Note: the PDK is modified. The flow below ran on ASAP7 with modified .lib files, in which the cells' delays, pin capacitances and power were randomly rescaled. The results are therefore not those of the original ASAP7. The other PDK files (.lef, .gds, wire RC) are unchanged.

==> config.mk <==
export PLATFORM = asap7
export DESIGN_NAME = pipe_stage_reg
export DESIGN_NICKNAME = d
export VERILOG_FILES = /design/src/rtl/pipe_pkg.sv /design/src/rtl/pipe_skid_entry.sv /design/src/rtl/pipe_stage_reg.sv
export SDC_FILE = /design/constraint.sdc
export NUM_CORES = 1
export LEC_CHECK = 0
export ABC_AREA = 1
export BUFFER_PORTS_ARGS = -buffer_cell BUFx4_ASAP7_75t_R
export CAP_MARGIN = 20
export CORE_MARGIN = 1.2
export CORE_UTILIZATION = 51
export CORNER = WC
export CTS_BUF_LIST = BUFx16f_ASAP7_75t_R
export CTS_CLUSTER_SIZE = 12
export DETAILED_ROUTE_END_ITERATION = 6
export PLACE_DENSITY = 0.87
export SLEW_MARGIN = 20
export SYNTH_ARGS = -nofsm -noshare
export SYNTH_HDL_FRONTEND = slang
export SYNTH_SLANG_ARGS = --single-unit
export WC_NLDM_LIB_FILES = /design/modified/asap7sc7p5t_AO_RVT_SS_nldm_211120.lib /design/modified/asap7sc7p5t_INVBUF_RVT_SS_nldm_220122.lib /design/modified/asap7sc7p5t_OA_RVT_SS_nldm_211120.lib /design/modified/asap7sc7p5t_SIMPLE_RVT_SS_nldm_211120.lib /design/modified/asap7sc7p5t_SEQ_RVT_SS_nldm_220123.lib
==> constraint.sdc <==
# times in ps, capacitances in fF
create_clock -name clk -period 786 [get_ports clk]
set_input_delay 196.5 -clock clk [delete_from_list [all_inputs] [get_ports clk]]
set_output_delay 196.5 -clock clk [all_outputs]
set_load 0.5 [all_outputs]
==> src/rtl/pipe_pkg.sv <==
// Shared types for the generic pipeline stage register: stage state encoding
// and the occupancy type, plus a helper mapping state to held-beat count.
package pipe_pkg;

  typedef enum logic [1:0] {
    EMPTY = 2'd0,
    ONE   = 2'd1,
    TWO   = 2'd2
  } pipe_state_e;

  typedef logic [1:0] pipe_occ_t;

  function automatic pipe_occ_t occ_of(input pipe_state_e s);
    case (s)
      ONE:     occ_of = 2'd1;
      TWO:     occ_of = 2'd2;
      default: occ_of = 2'd0;
    endcase
  endfunction

endpackage

==> src/rtl/pipe_skid_entry.sv <==
// Load-enabled WIDTH-wide data register with synchronous clear, used for the
// main entry and the optional skid entry of pipe_stage_reg.
module pipe_skid_entry #(
  parameter int WIDTH = 32
) (
  input  logic             clk,
  input  logic             resetn,
  input  logic             i_clear,
  input  logic             i_load,
  input  logic [WIDTH-1:0] i_data,
  output logic [WIDTH-1:0] o_data
);

  logic [WIDTH-1:0] r_data;

  always_ff @(posedge clk) begin
    if (!resetn || i_clear)
      r_data <= '0;
    else if (i_load)
      r_data <= i_data;
  end

  assign o_data = r_data;

endmodule

==> src/rtl/pipe_stage_reg.sv <==
// Generic pipeline stage register with valid/ready handshake and synchronous
// flush. Define PIPE_STAGE_SKID_EN to add the second (skid) entry.
module pipe_stage_reg
  import pipe_pkg::*;
#(
  parameter int WIDTH            = 32,
  parameter bit FLUSH_KEEPS_DATA = 1'b0
) (
  input  logic             clk,
  input  logic             resetn,
  input  logic             in_valid,
  output logic             in_ready,
  input  logic [WIDTH-1:0] in_data,
  output logic             out_valid,
  input  logic             out_ready,
  output logic [WIDTH-1:0] out_data,
  input  logic             flush,
  output logic [1:0]       occupancy
);

  pipe_state_e      r_state;
  pipe_state_e      w_nextState;
  logic             w_inFire;
  logic             w_outFire;
  logic             w_mainLoad;
  logic             w_clearMain;
  logic [WIDTH-1:0] w_mainIn;
  logic [WIDTH-1:0] w_mainData;
`ifdef PIPE_STAGE_SKID_EN
  logic             w_skidLoad;
  logic             w_mainFromSkid;
  logic             r_inReady;
  logic [WIDTH-1:0] w_skidData;
`endif

  assign w_inFire    = in_valid & in_ready;
  assign w_outFire   = out_valid & out_ready;
  assign out_valid   = (r_state != EMPTY);
  assign occupancy   = occ_of(r_state);
  assign w_clearMain = flush & ~FLUSH_KEEPS_DATA;

  always_ff @(posedge clk) begin
    if (!resetn)
      r_state <= EMPTY;
    else
      r_state <= w_nextState;
  end

  // Flush overrides every handshake; no entry loads in a flush cycle.
  always_comb begin
    w_nextState = r_state;
    w_mainLoad  = 1'b0;
`ifdef PIPE_STAGE_SKID_EN
    w_skidLoad     = 1'b0;
    w_mainFromSkid = 1'b0;
`endif
    if (flush) begin
      w_nextState = EMPTY;
    end else begin
      case (r_state)
        EMPTY: begin
          if (w_inFire) begin
            w_nextState = ONE;
            w_mainLoad  = 1'b1;
          end
        end
        ONE: begin
          if (w_inFire && w_outFire)
            w_mainLoad = 1'b1;
          else if (w_outFire)
            w_nextState = EMPTY;
`ifdef PIPE_STAGE_SKID_EN
          else if (w_inFire) begin
            w_nextState = TWO;
            w_skidLoad  = 1'b1;
          end
`endif
        end
`ifdef PIPE_STAGE_SKID_EN
        TWO: begin
          if (w_outFire) begin
            w_nextState    = ONE;
            w_mainLoad     = 1'b1;
            w_mainFromSkid = 1'b1;
          end
        end
`endif
        default: w_nextState = EMPTY;
      endcase
    end
  end

`ifdef PIPE_STAGE_SKID_EN
  assign w_mainIn = w_mainFromSkid ? w_skidData : in_data;

  pipe_skid_entry #(.WIDTH(WIDTH)) u_skidEntry (
    .clk     (clk),
    .resetn  (resetn),
    .i_clear (flush),
    .i_load  (w_skidLoad),
    .i_data  (in_data),
    .o_data  (w_skidData)
  );

  // Registered ready breaks the out_ready -> in_ready path; gated low in reset.
  always_ff @(posedge clk) begin
    if (!resetn)
      r_inReady <= 1'b1;
    else
      r_inReady <= (w_nextState != TWO);
  end

  assign in_ready = r_inReady & resetn;
`else
  assign w_mainIn = in_data;
  assign in_ready = resetn & (~out_valid | out_ready);
`endif

  pipe_skid_entry #(.WIDTH(WIDTH)) u_mainEntry (
    .clk     (clk),
    .resetn  (resetn),
    .i_clear (w_clearMain),
    .i_load  (w_mainLoad),
    .i_data  (w_mainIn),
    .o_data  (w_mainData)
  );

  assign out_data = (out_valid || FLUSH_KEEPS_DATA) ? w_mainData : '0;

endmodule

==> asap7_excerpts/config.mk <==
# Some lines of asap7/config.mk
# The design's config.mk overrides what is set with ?=.
export DONT_USE_CELLS          = *x1p*_ASAP7* *xp*_ASAP7*
export DONT_USE_CELLS          += SDF* ICG*
export MIN_ROUTING_LAYER       ?= M2
export MIN_CLK_ROUTING_LAYER   ?= M4
export MAX_ROUTING_LAYER       ?= M7
==> asap7_excerpts/tech.lef <==
# Some lines of asap7/lef/asap7_tech_1x_201209.lef
LAYER M1
  TYPE ROUTING ;
  DIRECTION VERTICAL ;
  PITCH 0.036 ;
  WIDTH 0.018 ;
END M1
LAYER M2
  TYPE ROUTING ;
  DIRECTION HORIZONTAL ;
  WIDTH 0.018 ;
  PITCH 0.045 0.036 ;
END M2
LAYER M3
  TYPE ROUTING ;
  DIRECTION VERTICAL ;
  PITCH 0.036 ;
  WIDTH 0.018 ;
END M3
LAYER M4
  TYPE ROUTING ;
  DIRECTION HORIZONTAL ;
  PITCH 0.048 ;
  WIDTH 0.024 ;
END M4
LAYER M5
  TYPE ROUTING ;
  DIRECTION VERTICAL ;
  PITCH 0.048 ;
  WIDTH 0.024 ;
END M5
LAYER M6
  TYPE ROUTING ;
  DIRECTION HORIZONTAL ;
  PITCH 0.064 ;
  WIDTH 0.032 ;
END M6
LAYER M7
  TYPE ROUTING ;
  DIRECTION VERTICAL ;
  PITCH 0.064 ;
  WIDTH 0.032 ;
  TYPE ROUTING ;
  DIRECTION VERTICAL ;
END M7
# Some lines of asap7/lef/asap7sc7p5t_28_R_1x_220121a.lef
SITE asap7sc7p5t
  CLASS CORE ;
  SIZE 0.054 BY 0.270 ;
END asap7sc7p5t
==> asap7_excerpts/setRC.tcl <==
# Some lines of asap7/setRC.tcl
# kohm/um and fF/um, for estimates until the routed wires are extracted.
set_layer_rc -layer M2 -resistance 4.62311E-02 -capacitance 1.84542E-01
set_layer_rc -layer M3 -resistance 3.63251E-02 -capacitance 1.53955E-01
set_layer_rc -layer M4 -resistance 2.03083E-02 -capacitance 1.89434E-01
set_layer_rc -layer M5 -resistance 1.93005E-02 -capacitance 1.71593E-01
set_layer_rc -layer M6 -resistance 1.18619E-02 -capacitance 1.76146E-01
set_layer_rc -layer M7 -resistance 1.25311E-02 -capacitance 1.47030E-01
set_wire_rc -signal -resistance 3.23151E-02 -capacitance 1.73323E-01
set_wire_rc -clock -resistance 5.13971E-02 -capacitance 1.44549E-01
==> asap7_excerpts/modified/cells.lib <==
/* modified .lib (not the original values) */
/* An excerpt, not the whole library; the values are the modified ones that the flow read. Cells:
   for some kinds of gate, the type with the most total area after synthesis of run 1. It also
   covers part of the worst setup path after synthesis of run 1. Some of that path's arcs have their
   delay table, with only the index points near the path's slews and loads. Where several tables fit
   an arc's edges, the slowest sets its delay; tables that set no delay on this path are left out.
   Further tables are examples, with their first few index points only. All files have the units and
   conditions of the first. Other cells, attributes and tables are omitted. */
/* /design/modified/asap7sc7p5t_INVBUF_RVT_SS_nldm_220122.lib (modified) */
library (asap7sc7p5t_INVBUF_RVT_SS_nldm_211120) {
  delay_model : table_lookup;
  capacitive_load_unit (1,ff);
  leakage_power_unit : "1pW";
  time_unit : "1ps";
  voltage_unit : "1V";
  nom_voltage : 0.63;
  lu_table_template (delay_template_7x7_x1) {
    variable_1 : input_net_transition;
    variable_2 : total_output_net_capacitance;
  }
  cell (BUFx2_ASAP7_75t_R) {
    area : 0.0729;
    leakage_power () {
      value : 3828.38;
    }
    pin (Y) {
      direction : output;
      function : "A";
    }
    pin (A) {
      direction : input;
      capacitance : 0.63819;
    }
  }
  cell (BUFx3_ASAP7_75t_R) {
    area : 0.08748;
    pin (Y) {
      direction : output;
      function : "A";
      timing () {
        related_pin : "A";
        timing_sense : positive_unate;
        timing_type : combinational;
        cell_fall (delay_template_7x7_x1) {
          index_1 ("10, 20");
          index_2 ("5.76, 11.52, 23.04");
          values ( \
            "54.252, 69.5403, 98.5185", \
            "59.8695, 75.1706, 104.171" \
          );
        }
      }
    }
    pin (A) {
      direction : input;
      capacitance : 0.740511;
    }
  }
  cell (INVx1_ASAP7_75t_R) {
    area : 0.04374;
    leakage_power () {
      value : 1251.67;
    }
    pin (Y) {
      direction : output;
      function : "!A";
    }
    pin (A) {
      direction : input;
      capacitance : 0.671369;
    }
  }
  cell (INVx2_ASAP7_75t_R) {
    area : 0.05832;
    pin (Y) {
      direction : output;
      function : "!A";
      timing () {
        related_pin : "A";
        timing_sense : negative_unate;
        timing_type : combinational;
        cell_rise (delay_template_7x7_x1) {
          index_1 ("20, 40, 80, 160");
          index_2 ("2.88, 5.76");
          values ( \
            "30.828, 45.5832", \
            "41.4082, 57.5016", \
            "55.4128, 78.0741", \
            "73.3292, 104.868" \
          );
        }
      }
    }
    pin (A) {
      direction : input;
      capacitance : 1.28686;
    }
  }
}
/* /design/modified/asap7sc7p5t_OA_RVT_SS_nldm_211120.lib (modified) */
library (asap7sc7p5t_OA_RVT_SS_nldm_211120) {
  lu_table_template (delay_template_7x7_x1) {
    variable_1 : input_net_transition;
    variable_2 : total_output_net_capacitance;
  }
  power_lut_template (power_template_7x7_x1) {
    variable_1 : input_transition_time;
    variable_2 : total_output_net_capacitance;
  }
  cell (OAI21x1_ASAP7_75t_R) {
    area : 0.11664;
    leakage_power () {
      value : 2539.25;
    }
    pin (Y) {
      direction : output;
      function : "(!A1 * !A2) + (!B)";
      timing () {
        related_pin : "B";
        timing_sense : negative_unate;
        timing_type : combinational;
        when : "(!A1 * A2)";
        cell_fall (delay_template_7x7_x1) {
          index_1 ("80, 160");
          index_2 ("0.72, 1.44, 2.88");
          values ( \
            "43.2219, 52.6144, 67.7542", \
            "57.5445, 70.0584, 90.6001" \
          );
        }
      }
      internal_power () {
        related_pin : "B";
        when : "(!A1 * A2)";
        rise_power (power_template_7x7_x1) {
          index_1 ("5, 10, 20");
          index_2 ("0.72, 1.44");
          values ( \
            "0.177013, 0.179228", \
            "0.173866, 0.176076", \
            "0.169623, 0.1726" \
          );
        }
      }
    }
    pin (A1) {
      direction : input;
      capacitance : 0.956263;
    }
    pin (A2) {
      direction : input;
      capacitance : 0.813161;
    }
    pin (B) {
      direction : input;
      capacitance : 1.08583;
    }
  }
}
/* /design/modified/asap7sc7p5t_SIMPLE_RVT_SS_nldm_211120.lib (modified) */
library (asap7sc7p5t_SIMPLE_RVT_SS_nldm_211120) {
  lu_table_template (delay_template_7x7_x1) {
    variable_1 : input_net_transition;
    variable_2 : total_output_net_capacitance;
  }
  power_lut_template (power_template_7x7_x1) {
    variable_1 : input_transition_time;
    variable_2 : total_output_net_capacitance;
  }
  cell (NOR2x1_ASAP7_75t_R) {
    area : 0.08748;
    leakage_power () {
      value : 2353.4;
    }
    pin (Y) {
      direction : output;
      function : "(!A * !B)";
      timing () {
        related_pin : "A";
        timing_sense : negative_unate;
        timing_type : combinational;
        cell_rise (delay_template_7x7_x1) {
          index_1 ("40, 80");
          index_2 ("0.72, 1.44, 2.88");
          values ( \
            "31.214, 39.0719, 52.7404", \
            "37.5987, 47.5696, 63.9241" \
          );
        }
      }
      internal_power () {
        related_pin : "B";
        rise_power (power_template_7x7_x1) {
          index_1 ("5, 10, 20");
          index_2 ("0.72, 1.44");
          values ( \
            "0.177272, 0.179852", \
            "0.172519, 0.175614", \
            "0.168685, 0.171203" \
          );
        }
      }
    }
    pin (A) {
      direction : input;
      capacitance : 0.883793;
    }
    pin (B) {
      direction : input;
      capacitance : 0.898315;
    }
  }
  cell (OR2x2_ASAP7_75t_R) {
    area : 0.08748;
    leakage_power () {
      value : 4255.93;
    }
    pin (Y) {
      direction : output;
      function : "(A) + (B)";
      timing () {
        related_pin : "B";
        timing_sense : positive_unate;
        timing_type : combinational;
        cell_fall (delay_template_7x7_x1) {
          index_1 ("20, 40");
          index_2 ("1.44, 2.88");
          values ( \
            "46.5539, 52.835", \
            "54.0434, 60.2749" \
          );
        }
      }
    }
    pin (A) {
      direction : input;
      capacitance : 0.444652;
    }
    pin (B) {
      direction : input;
      capacitance : 0.457612;
    }
  }
  cell (TIELOx1_ASAP7_75t_R) {
    area : 0.04374;
    leakage_power () {
      value : 2.62773;
    }
    pin (L) {
      direction : output;
      function : "0";
    }
  }
}
/* /design/modified/asap7sc7p5t_SEQ_RVT_SS_nldm_220123.lib (modified) */
library (asap7sc7p5t_SEQ_RVT_SS_nldm_220123) {
  lu_table_template (delay_template_7x7) {
    variable_1 : input_net_transition;
    variable_2 : total_output_net_capacitance;
  }
  power_lut_template (passive_power_template_7x1) {
    variable_1 : input_transition_time;
  }
  cell (DFFHQNx1_ASAP7_75t_R) {
    area : 0.2916;
    leakage_power () {
      value : 3903.82;
    }
    pin (QN) {
      direction : output;
      function : "IQN";
      timing () {
        related_pin : "CLK";
        timing_sense : non_unate;
        timing_type : rising_edge;
        cell_rise (delay_template_7x7) {
          index_1 ("5, 10, 20");
          index_2 ("0.72, 1.44, 2.88");
          values ( \
            "86.1169, 95.6684, 111.309", \
            "88.3756, 97.9206, 113.568", \
            "92.9759, 102.515, 118.156" \
          );
        }
      }
    }
    pin (CLK) {
      direction : input;
      capacitance : 0.504701;
      internal_power () {
        when : "(!D * !QN)";
        fall_power (passive_power_template_7x1) {
          index_1 ("5, 10");
          values ( \
            "0.383607, 0.381819" \
          );
        }
      }
    }
    pin (D) {
      direction : input;
      capacitance : 0.59294;
    }
    ff (IQN,IQNN) {
      clocked_on : "CLK";
      next_state : "!D";
    }
  }
}
The following results are with the modified .lib, not the original.
* The excerpt's cells in the synthesized netlist of run 1
** Instances and area
- DFFHQNx1 :: count 33, area 9.623 sq um
- NOR2x1 :: count 81, area 7.086 sq um
- OAI21x1 :: count 33, area 3.849 sq um
- INVx1 :: count 34, area 1.487 sq um
- BUFx2 :: count 12, area 0.875 sq um
- BUFx3 :: count 4, area 0.350 sq um
- INVx2 :: count 2, area 0.117 sq um
- OR2x2 :: count 1, area 0.087 sq um
- TIELOx1 :: count 1, area 0.044 sq um
- types not in the excerpt (3) :: count 19, area 2.974 sq um
- all cells :: count 220, area 26.492 sq um

* Slew, load and delay along the worst setup path after synthesis of run 1
No wires, ideal clock.
** Start of the path
- Path type :: input-to-reg
- Arrival at the input port :: 196.5 ps
** Arc by arc
- INVx1 :: pins A -> Y, edges rise -> fall, input slew 0.0 ps, fanout 2, load 1.34 fF, arc delay 14.8 ps, output arrival 211.3 ps
- OR2x2 :: pins B -> Y, edges fall -> fall, input slew 24.6 ps, fanout 1, load 0.74 fF, arc delay 45.2 ps, output arrival 256.5 ps
- BUFx3 :: pins A -> Y, edges fall -> fall, input slew 17.1 ps, fanout 10, load 11.84 fF, arc delay 74.3 ps, output arrival 330.8 ps
- INVx2 :: pins A -> Y, edges fall -> rise, input slew 70.1 ps, fanout 6, load 5.17 fF, arc delay 68.7 ps, output arrival 399.5 ps
- BUFx2 :: pins A -> Y, edges rise -> rise, input slew 84.2 ps, fanout 10, load 10.85 fF, arc delay 121.6 ps, output arrival 521.1 ps
- OAI21x1 :: pins B -> Y, edges rise -> fall, input slew 126.6 ps, fanout 1, load 0.88 fF, arc delay 54.1 ps, output arrival 575.2 ps
- NOR2x1 :: pins A -> Y, edges fall -> rise, input slew 60.3 ps, fanout 1, load 0.59 fF, arc delay 32.9 ps, output arrival 608.1 ps
** At the end point
- Data arrival time :: 608.1 ps
- Data required time :: 748.7 ps
- Path slack :: 140.7 ps

The following results are with the modified .lib, not the original.
==> results of run 1 <==
-- per-layer routing --
layer	vias up	GRT usage (%)	part of all wire, %
M1	794	-	-
M2	891	12.7	33
M3	97	14.2	48
M4	43	3.54	11
M5	0	3.45	8.0
M6	0	0	0
M7	-	0	0
-- cells in the mapped netlist (all sizes together) --
cell / number / area share [%]
OR2: 1 / 0.33
OA21: 1 / 0.39
NOR3: 17 / 10
BUF: 16 / 4.6
NOR2: 82 / 27
INV: 36 / 6.1
TIELO: 1 / 0.17
DFFHQN: 33 / 36
OAI21: 33 / 15
-- kinds of logic (layout without fill, tap and decap cells) --
family	after synthesis	in the layout
flip-flops	33	33
buffers and inverters	52	122
other	1	1
AO/OA/AOI/OAI	34	34
AND/OR/NAND/NOR	100	100
-- worst paths after layout --
kind,startpoint,endpoint,slack [ps],depth (start not counted)
setup / recovery,r_state[0],out_data[31],67,3
hold / removal,u_mainEntry.o_data[5],u_mainEntry.o_data[5],151,3
setup reg to reg,r_state[0],u_mainEntry.o_data[6],119,5
hold reg to reg,u_mainEntry.o_data[5],u_mainEntry.o_data[5],151,3
-- stage by stage --
stage	utilization [%]	power, mW	cell area, µm²	setup slack, ps
2_1_floorplan	-	0.0465	26.5	141
3_3_place_gp	69.2	0.0531	34.6	139
3_5_place_dp	69.2	0.0532	34.6	130
4_1_cts	72.8	0.110	36.5	70.0
5_1_grt	73.7	0.113	36.9	49.6
6_report	73.7	0.110	36.9	67.0
-- power breakdown --
group	total, mW	internal, mW	leakage [nW]	switching, mW
combinational	0.0161	0.00742	725	0.00796
clock	0.0575	0.0381	76.8	0.0193
sequential	0.0363	0.0348	109	0.00139
-- worst min-delay path: cells and delay by family, from the launching register on --
kind                   cells  cell delay (ps)
DFF                        1               98
buffers and inverters      1               29
and+or+nand+nor            2               49
-- sequential cells by signal, indices dropped and copies added, names as in the netlist --
name / flops
u_mainEntry.o_data: 32
r_state: 1
-- final cells by class --
cell class	instances	area, µm²	area share [%]
Inverter	36	1.63	4.43
Tap cell	52	1.52	4.11
Clock buffer	5	1.60	4.35
Tie cell	1	0.0437	0.119
Multi-Input combinational cell	134	14.0	38.0
Sequential cell	33	9.65	26.2
Timing Repair Buffer	78	8.21	22.3
Clock inverter	3	0.204	0.554
-- cell usage in the layout (no fill, tap or decap) --
| master | n |
|---|---|
| OA21x2 | 1 |
| NOR2x2 | 1 |
| INVx2 | 3 |
| BUFx3 | 3 |
| DFFHQNx1 | 32 |
| BUFx10 | 2 |
| NOR2x1 | 81 |
| DFFHQNx3 | 1 |
| OAI21x1 | 33 |
| INVx4 | 2 |
| BUFx6f | 2 |
| TIELOx1 | 1 |
| BUFx16f | 5 |
| INVx1 | 34 |
| OR2x2 | 1 |
| BUFx4 | 71 |
| NOR3x1 | 17 |
==> run_results.csv, run 1 <==
group,metric,value,unit
outcome,status,"completed",
synthesis,seq_area_frac_synth,36.3,%
routing,wl_per_cell,1.47,µm
routing,route.m4.wl,54,µm
sta,tns,0,ps
final_layout,drive_gt1_share,31.7,%
worst_setup_path,critPathArrivalTime,522,ps
sta,setup_viol,0,
routing,routed_wl,502,µm
synthesis,synth_adder_area_share,0,%
worst_setup_path,path_cells,"BUFx3 -> NOR2x1 -> BUFx4",
final_layout,syn_to_final_growth,39.1,%
worst_setup_path,slowest_stage,"DFFHQNx3",
synthesis,yosys_warnings,1,
worst_setup_path,cp.buffers_inverters,2,
synthesis,synth_comb_area_leader,"simple AND/OR/NAND/NOR gates",
final_layout,nFillCells,255,
final_layout,final_cells,342,
clock_network,clk_latency,91,ps
synthesis,synthSimpleGateAreaFrac,37.9,%
job,drv_cap,0,
worst_setup_path,worst-path-max-fanout,20,
final_layout,num-nets-final,326,
power_and_ir_drop,peakVddDrop,1.37,mV
synthesis,synth_seq_cells,33,
final_layout,insertedDiodeCount,0,
synthesis,synth_cells,220,
die,core,50.0,µm²
place,place.port_buffers,71,
die,die_x,9.61,µm
grt,grt_max_degree,34,
clock_network,tritoncts,"built",
grt,grt_use_total,6.94,%
synthesis,syn_area,26.5,µm²
synthesis,syn_nets,257,
worst_setup_path,max_stage_delay,210,ps
synthesis,yosysUniqueCellTypes,12,
grt,grt_pass1_wl,798,µm
clock_network,cts_hold_buf,0,
synthesis,avgSynthCellArea,0.120,µm²
die,ios,73,
clock_network,cts_buffer_depth,2,
sta,period_minus_slack,719,ps
sta,tightest_slew,211,ps
worst_setup_path,cp_top_family,"flip-flops",
sta,fmax,1390,MHz
routing,avgViaCountPerCell,5.34,
place,place.gp.congestion,0.488,
grt,grt_overflow,0,
clock_network,cts_sinks,33,
place,post-place-cells,332,
worst_setup_path,crit_path_end_kind,"output port",
die,dieArea,92.3,µm²
clock_network,cts_max_level,2,
hold_path,min-delay-path-class,"reg2reg",
clock_network,cts-root-buf,"BUFx16f",
power_and_ir_drop,powerDensity,2980,nW/µm²
place,hpwl,378,µm
sta,max_slew_margin,34.1,%
routing,wl_m2,165,µm
die,die_y,9.61,µm
clock_network,clk_pin_slew,23,ps
routing,ant_nets,0,
grt,first_global_vias,1887,
worst_setup_path,worstSetupPathType,"reg2out",
die,initial_core_util,52.9,%
clock_network,cts.repair.resized,0,
sta,finalCritPeriodShare,91.5,%
sta,timing.hold.ws,151,ps
clock_network,cts_made_buffers,5,
routing,drc,0,
sta,fin_skew,4.23,ps
clock_network,postCtsSetupRepairBufs,0,
routing,drt_iter0_markers,23,
routing,drt_pass1_iterations,2,
routing,dr_wl_m3,241,µm
worst_setup_path,worstPathRequired,590,ps
synthesis,synth_xor_xnor_area_share,0,%
worst_setup_path,timing.critical_path.from_type,"flop",
synthesis,synth-compound-area-share,14.9,%
sta,hold_viol_final,0,
sta,slew_viol_final,0,
sta,rsz0062_at_grt,"no",
routing,num_vias,1825,
die,num_rows,26,
power_and_ir_drop,leakage,911,nW
Power figures use the tool's default switching activity.
==> run 2, diff against run 1 <==
--- a/config.mk
+++ b/config.mk
@@ -6,7 +6,7 @@
 export NUM_CORES = 1
 export LEC_CHECK = 0
 export ABC_AREA = 1
-export BUFFER_PORTS_ARGS = -buffer_cell BUFx4_ASAP7_75t_R
+export BUFFER_PORTS_ARGS = -buffer_cell BUFx2_ASAP7_75t_R
 export CAP_MARGIN = 20
 export CORE_MARGIN = 1.2
 export CORE_UTILIZATION = 51
The following results are with the modified .lib, not the original.
==> run_results.csv, run 2 (synthesis gave the netlist of run 1 again) <==
group,metric,value,unit
routing,ant_nets,0,
grt,first_global_vias,1908,
routing,drt_pass1_iterations,2,
worst_setup_path,max_stage_delay,190,ps
worst_setup_path,cp-startpoint,"r_state[0]",
power_and_ir_drop,totalPowerFinal,0.106,mW
final_layout,syn_to_final_growth,31.6,%
final_layout,drive_gt1_share,31.2,%
worst_setup_path,path_cells,"BUFx6f -> INVx1 -> BUFx2",
worst_setup_path,worstPathRequired,590,ps
sta,tns,0,ps
worst_setup_path,worstSetupPathType,"reg2out",
worst_setup_path,r2r-end,"u_mainEntry.o_data[30]",
final_layout,fin_util,69.7,%
final_layout,nFillCells,282,
worst_setup_path,worst-path-max-fanout,23,
hold_path,min_path_cells,3,
final_layout,regArea,9.65,µm²
routing,num_vias,1862,
grt,grt_overflow,0,
place,hpwl,376,µm
place,post-place-ws,154,ps
clock_network,clk_latency,90,ps
worst_setup_path,timing.critical_path.from_type,"flop",
worst_setup_path,rrSetupSlack,174,ps
clock_network,cts_made_buffers,5,
clock_network,postCtsSetupRepairBufs,0,
sta,max_slew_margin,32.2,%
routing,drt_iter0_markers,22,
grt,grt_pass1_wl,813,µm
outcome,status,"completed",
grt,grt_use_total,6.97,%
power_and_ir_drop,leakage,728,nW
clock_network,cts_sinks,33,
worst_setup_path,cp_top_family,"buffers and inverters",
routing,route.m4.wl,46,µm
final_layout,num-nets-final,328,
sta,setup_ws,77.3,ps
worst_setup_path,ff2ff_path_depth,5,
place,place.gp.congestion,0.496,
power_and_ir_drop,powerDensity,3050,nW/µm²
die,die_y,9.61,µm
power_and_ir_drop,peakVddDrop,1.38,mV
routing,wl_per_cell,1.42,µm
final_layout,largest_reg_flops,32,
final_layout,multi_input_area,14.0,µm²
sta,period_minus_slack,709,ps
routing,avgViaCountPerCell,5.41,
worst_setup_path,slowest_stage,"DFFHQNx3",
clock_network,tritoncts,"built",
sta,finalCritPeriodShare,90.2,%
die,die_x,9.61,µm
routing,highest_layer,"M5",
clock_network,cts_buffer_depth,2,
hold_path,min-delay-path-class,"reg2reg",
clock_network,cts_hold_buf,0,
routing,drc,0,
clock_network,clk_pin_slew,21,ps
worst_setup_path,critPathArrivalTime,512,ps
sta,hold_viol_final,0,
clock_network,cts.repair.resized,0,
final_layout,insertedDiodeCount,0,
clock_network,cts-root-buf,"BUFx16f",
routing,dr_wl_m3,224,µm
final_layout,layout_commonest_cell,"NOR2x1",
die,dieArea,92.3,µm²
job,drv_cap,0,
clock_network,cts_max_level,2,
sta,slew_viol_final,0,
place,place.port_buffers,71,
final_layout,final_cell_mix,"81 x NOR2x1, 74 x BUFx2, 37 x INVx1",
sta,fin_skew,4.13,ps
sta,rsz0062_at_grt,"no",
routing,wl_m2,170,µm
die,initial_core_util,52.9,%
die,ios,73,
grt,grt_max_degree,34,
routing,routed_wl,489,µm
die,core,50.0,µm²
sta,fmax,1410,MHz
die,num_rows,26,
worst_setup_path,reg2reg_from,"r_state[0]",
worst_setup_path,crit_path_end_kind,"output port",
sta,tightest_slew,217,ps
hold_path,worstHoldStart,"u_mainEntry.o_data[24]",
hold_path,min_to,"u_mainEntry.o_data[24]",
worst_setup_path,cp.buffers_inverters,3,
sta,setup_viol,0,
==> run 2: cell types whose count changed in the layout (fill, tap and decap cells not counted) <==
cell,previous run,this run
BUFx2,0,74
BUFx4,71,0
BUFx3,3,0
INVx1,34,37
BUFx6f,2,4
INVx2,3,1
BUFx10,2,1
BUFx4f,0,1
INVx4,2,1
==> run 2: worst max path at each step <==
| stage | depth (start not counted) | end |
|---|---|---|
| floorplan | 7 | u_mainEntry.o_data[0] |
| global placement | 6 | u_mainEntry.o_data[12] |
| detailed placement | 6 | u_mainEntry.o_data[4] |
| CTS | 3 | out_valid |
| global route | 3 | out_valid |
| finish | 3 | out_valid |
==> run 2: metal layers <==
| metal | up-vias | GRT usage (%) |
|---|---|---|
| M6 | 0 | 0 |
| M2 | 917 | 13.6 |
| M4 | 47 | 3.08 |
| M3 | 100 | 13.5 |
| M7 | - | 0 |
| M5 | 0 | 4.06 |
| M1 | 798 | - |
==> run 2: final cells by class <==
type,count,area share [%]
clock buffer,5,4.60
clock inverter,3,0.376
inverter,36,4.68
multi-input combinational,134,40.1
sequential,33,27.7
tap,52,4.35
tie,1,0.125
timing repair buffer,80,18.1
==> run 2: report_power, final <==
part | switching (mW) | internal (mW)
Combinational | 0.00819 | 0.00565
Sequential | 0.00125 | 0.0348
Clock | 0.0180 | 0.0378
==> run 2: stage by stage <==
| stage | std cells | instance area (µm²) | hold WS [ps] |
|---|---|---|---|
| 6_report | 344 | 34.9 | 151 |
| 5_1_grt | 344 | 34.9 | 155 |
| 3_3_place_gp | 332 | 32.5 | 149 |
| 2_1_floorplan | 220 | 26.5 | 146 |
| 3_5_place_dp | 334 | 32.8 | 149 |
| 4_1_cts | 342 | 34.5 | 151 |
==> run 2: worst min-delay path, delay by kind of cell, from the launching register on <==
kind                   cells  cell delay (ps)
flip-flops                 1               97
buffers and inverters      1               28
AND/OR/NAND/NOR            2               49
==> run 3, diff against run 2 <==
--- a/config.mk
+++ b/config.mk
@@ -8,7 +8,6 @@
 export ABC_AREA = 1
 export BUFFER_PORTS_ARGS = -buffer_cell BUFx2_ASAP7_75t_R
 export CAP_MARGIN = 20
-export CORE_MARGIN = 1.2
 export CORE_UTILIZATION = 51
 export CORNER = WC
 export CTS_BUF_LIST = BUFx16f_ASAP7_75t_R
The following results are with the modified .lib, not the original.
==> run_results.csv, run 3 (synthesis gave the netlist of run 1 again) <==
group,metric,value,unit
outcome,status,"completed",
worst_setup_path,critPathArrivalTime,513,ps
final_layout,nFillCells,290,
worst_setup_path,crit_path_end_kind,"output port",
routing,drt_iter0_markers,23,
place,hpwl,353,µm
die,die_x,9.21,µm
sta,finalCritPeriodShare,90.3,%
sta,rsz0062_at_grt,"no",
routing,wl_per_cell,1.33,µm
routing,routed_wl,454,µm
worst_setup_path,cp_top_family,"buffers and inverters",
place,place.gp.congestion,0.510,
worst_setup_path,path_cells,"BUFx6f -> INVx1 -> BUFx2",
routing,num_vias,1795,
worst_setup_path,max_stage_delay,196,ps
clock_network,cts_max_level,2,
die,core,50.0,µm²
sta,tns,0,ps
sta,fmax,1410,MHz
worst_setup_path,worstSetupPathType,"reg2out",
worst_setup_path,slowest_stage,"DFFHQNx3",
final_layout,final_cell_area,34.5,µm²
grt,grt_max_degree,34,
sta,hold_viol_final,0,
sta,max_slew_margin,32.5,%
clock_network,cts_made_buffers,5,
clock_network,cts_buffer_depth,2,
final_layout,insertedDiodeCount,0,
clock_network,cts_sinks,33,
power_and_ir_drop,totalPowerFinal,0.105,mW
final_layout,drive_gt1_share,30.4,%
hold_path,min-delay-path-class,"reg2reg",
die,ios,73,
clock_network,tritoncts,"built",
final_layout,final_cell_mix,"81 x NOR2x1, 73 x BUFx2, 37 x INVx1",
worst_setup_path,worst-path-max-fanout,21,
routing,drc,0,
routing,ant_nets,0,
die,die_y,9.21,µm
sta,period_minus_slack,709,ps
power_and_ir_drop,powerDensity,3060,nW/µm²
power_and_ir_drop,peakVddDrop,1.28,mV
routing,drt_pass1_iterations,2,
clock_network,cts.repair.resized,0,
clock_network,clk_pin_slew,21,ps
final_layout,largest_reg_flops,32,
final_layout,regArea,9.65,µm²
sta,setup_viol,0,
job,drv_cap,0,
clock_network,cts_hold_buf,0,
place,post-place-cells,331,
sta,tightest_slew,216,ps
clock_network,cts-root-buf,"BUFx16f",
die,initial_core_util,52.9,%
grt,first_global_vias,1868,
grt,grt_use_total,7.14,%
die,num_rows,26,
clock_network,postCtsSetupRepairBufs,0,
grt,grt_pass1_wl,787,µm
place,place.port_buffers,71,
place,placed_area,32.4,µm²
clock_network,clk_latency,91,ps
worst_setup_path,worstPathRequired,590,ps
final_layout,layout_commonest_cell,"NOR2x1",
final_layout,multi_input_area,14.0,µm²
routing,avgViaCountPerCell,5.26,
die,dieArea,84.8,µm²
sta,slew_viol_final,0,
sta,fin_skew,4.53,ps
worst_setup_path,timing.critical_path.from_type,"flop",
final_layout,num-nets-final,325,
power_and_ir_drop,leakage,714,nW
grt,grt_overflow,0,
final_layout,final_cells,341,
final_layout,syn_to_final_growth,30.2,%
worst_setup_path,cp.buffers_inverters,3,
## run 3: cell count changes in the layout (fill, tap and decap cells not counted), sizes merged
cell  delta
BUF      -3
## run 3: stage by stage
step                utilization, %  setup slack (ps)  hold WS (ps)
CTS                           68.2              72.3           151
finish                        68.9              76.6           150
floorplan                        -               141           146
global route                  68.9              62.8           157
detailed placement            64.7               135           149
global placement              64.7               139           149
## run 3: path summary, 6_finish.rpt
check,from,endpoint,slack (ps),depth (start not counted)
worst min-delay path,u_mainEntry.o_data[28],u_mainEntry.o_data[28],150,3
worst min register to register,u_mainEntry.o_data[28],u_mainEntry.o_data[28],150,3
worst max-delay path,r_state[0],out_valid,77,3
worst max register to register,r_state[0],u_mainEntry.o_data[11],160,4
## run 3: area by class of cell
class | instances | share of cell area (%)
clock buffers | 5 | 4.65
repair buffers | 77 | 17.1
clock inverters | 3 | 0.381
inverters | 36 | 4.74
well taps | 52 | 4.40
tie cells | 1 | 0.127
multi-input cells | 134 | 40.6
flip-flops and latches | 33 | 28.0
## run 3: report_power, final
part | switching (mW) | total (mW) | internal (mW)
clock network | 0.0176 | 0.0554 | 0.0378
registers | 0.00128 | 0.0362 | 0.0348
logic | 0.00794 | 0.0138 | 0.00530
total | 0.0268 | 0.105 | 0.0779
## run 3: tightest hold or removal path, cell delays in order (launching register included)
cell and delay [ps]:
DFFHQNx1 97, INVx1 29, NOR2x1 26, NOR2x1 22
## run 3: metal layers
metal  wire length, µm  track usage [%]  up-vias  share of wire, %
M4                  51             4.28       29                11
M2                 189             15.4      870                42
M6                   0                0        0                 0
M5                  23             2.78        0               5.1
M7                   0                0        -                 0
M3                 190             12.7      104                42
M1                   -                -      792                 -
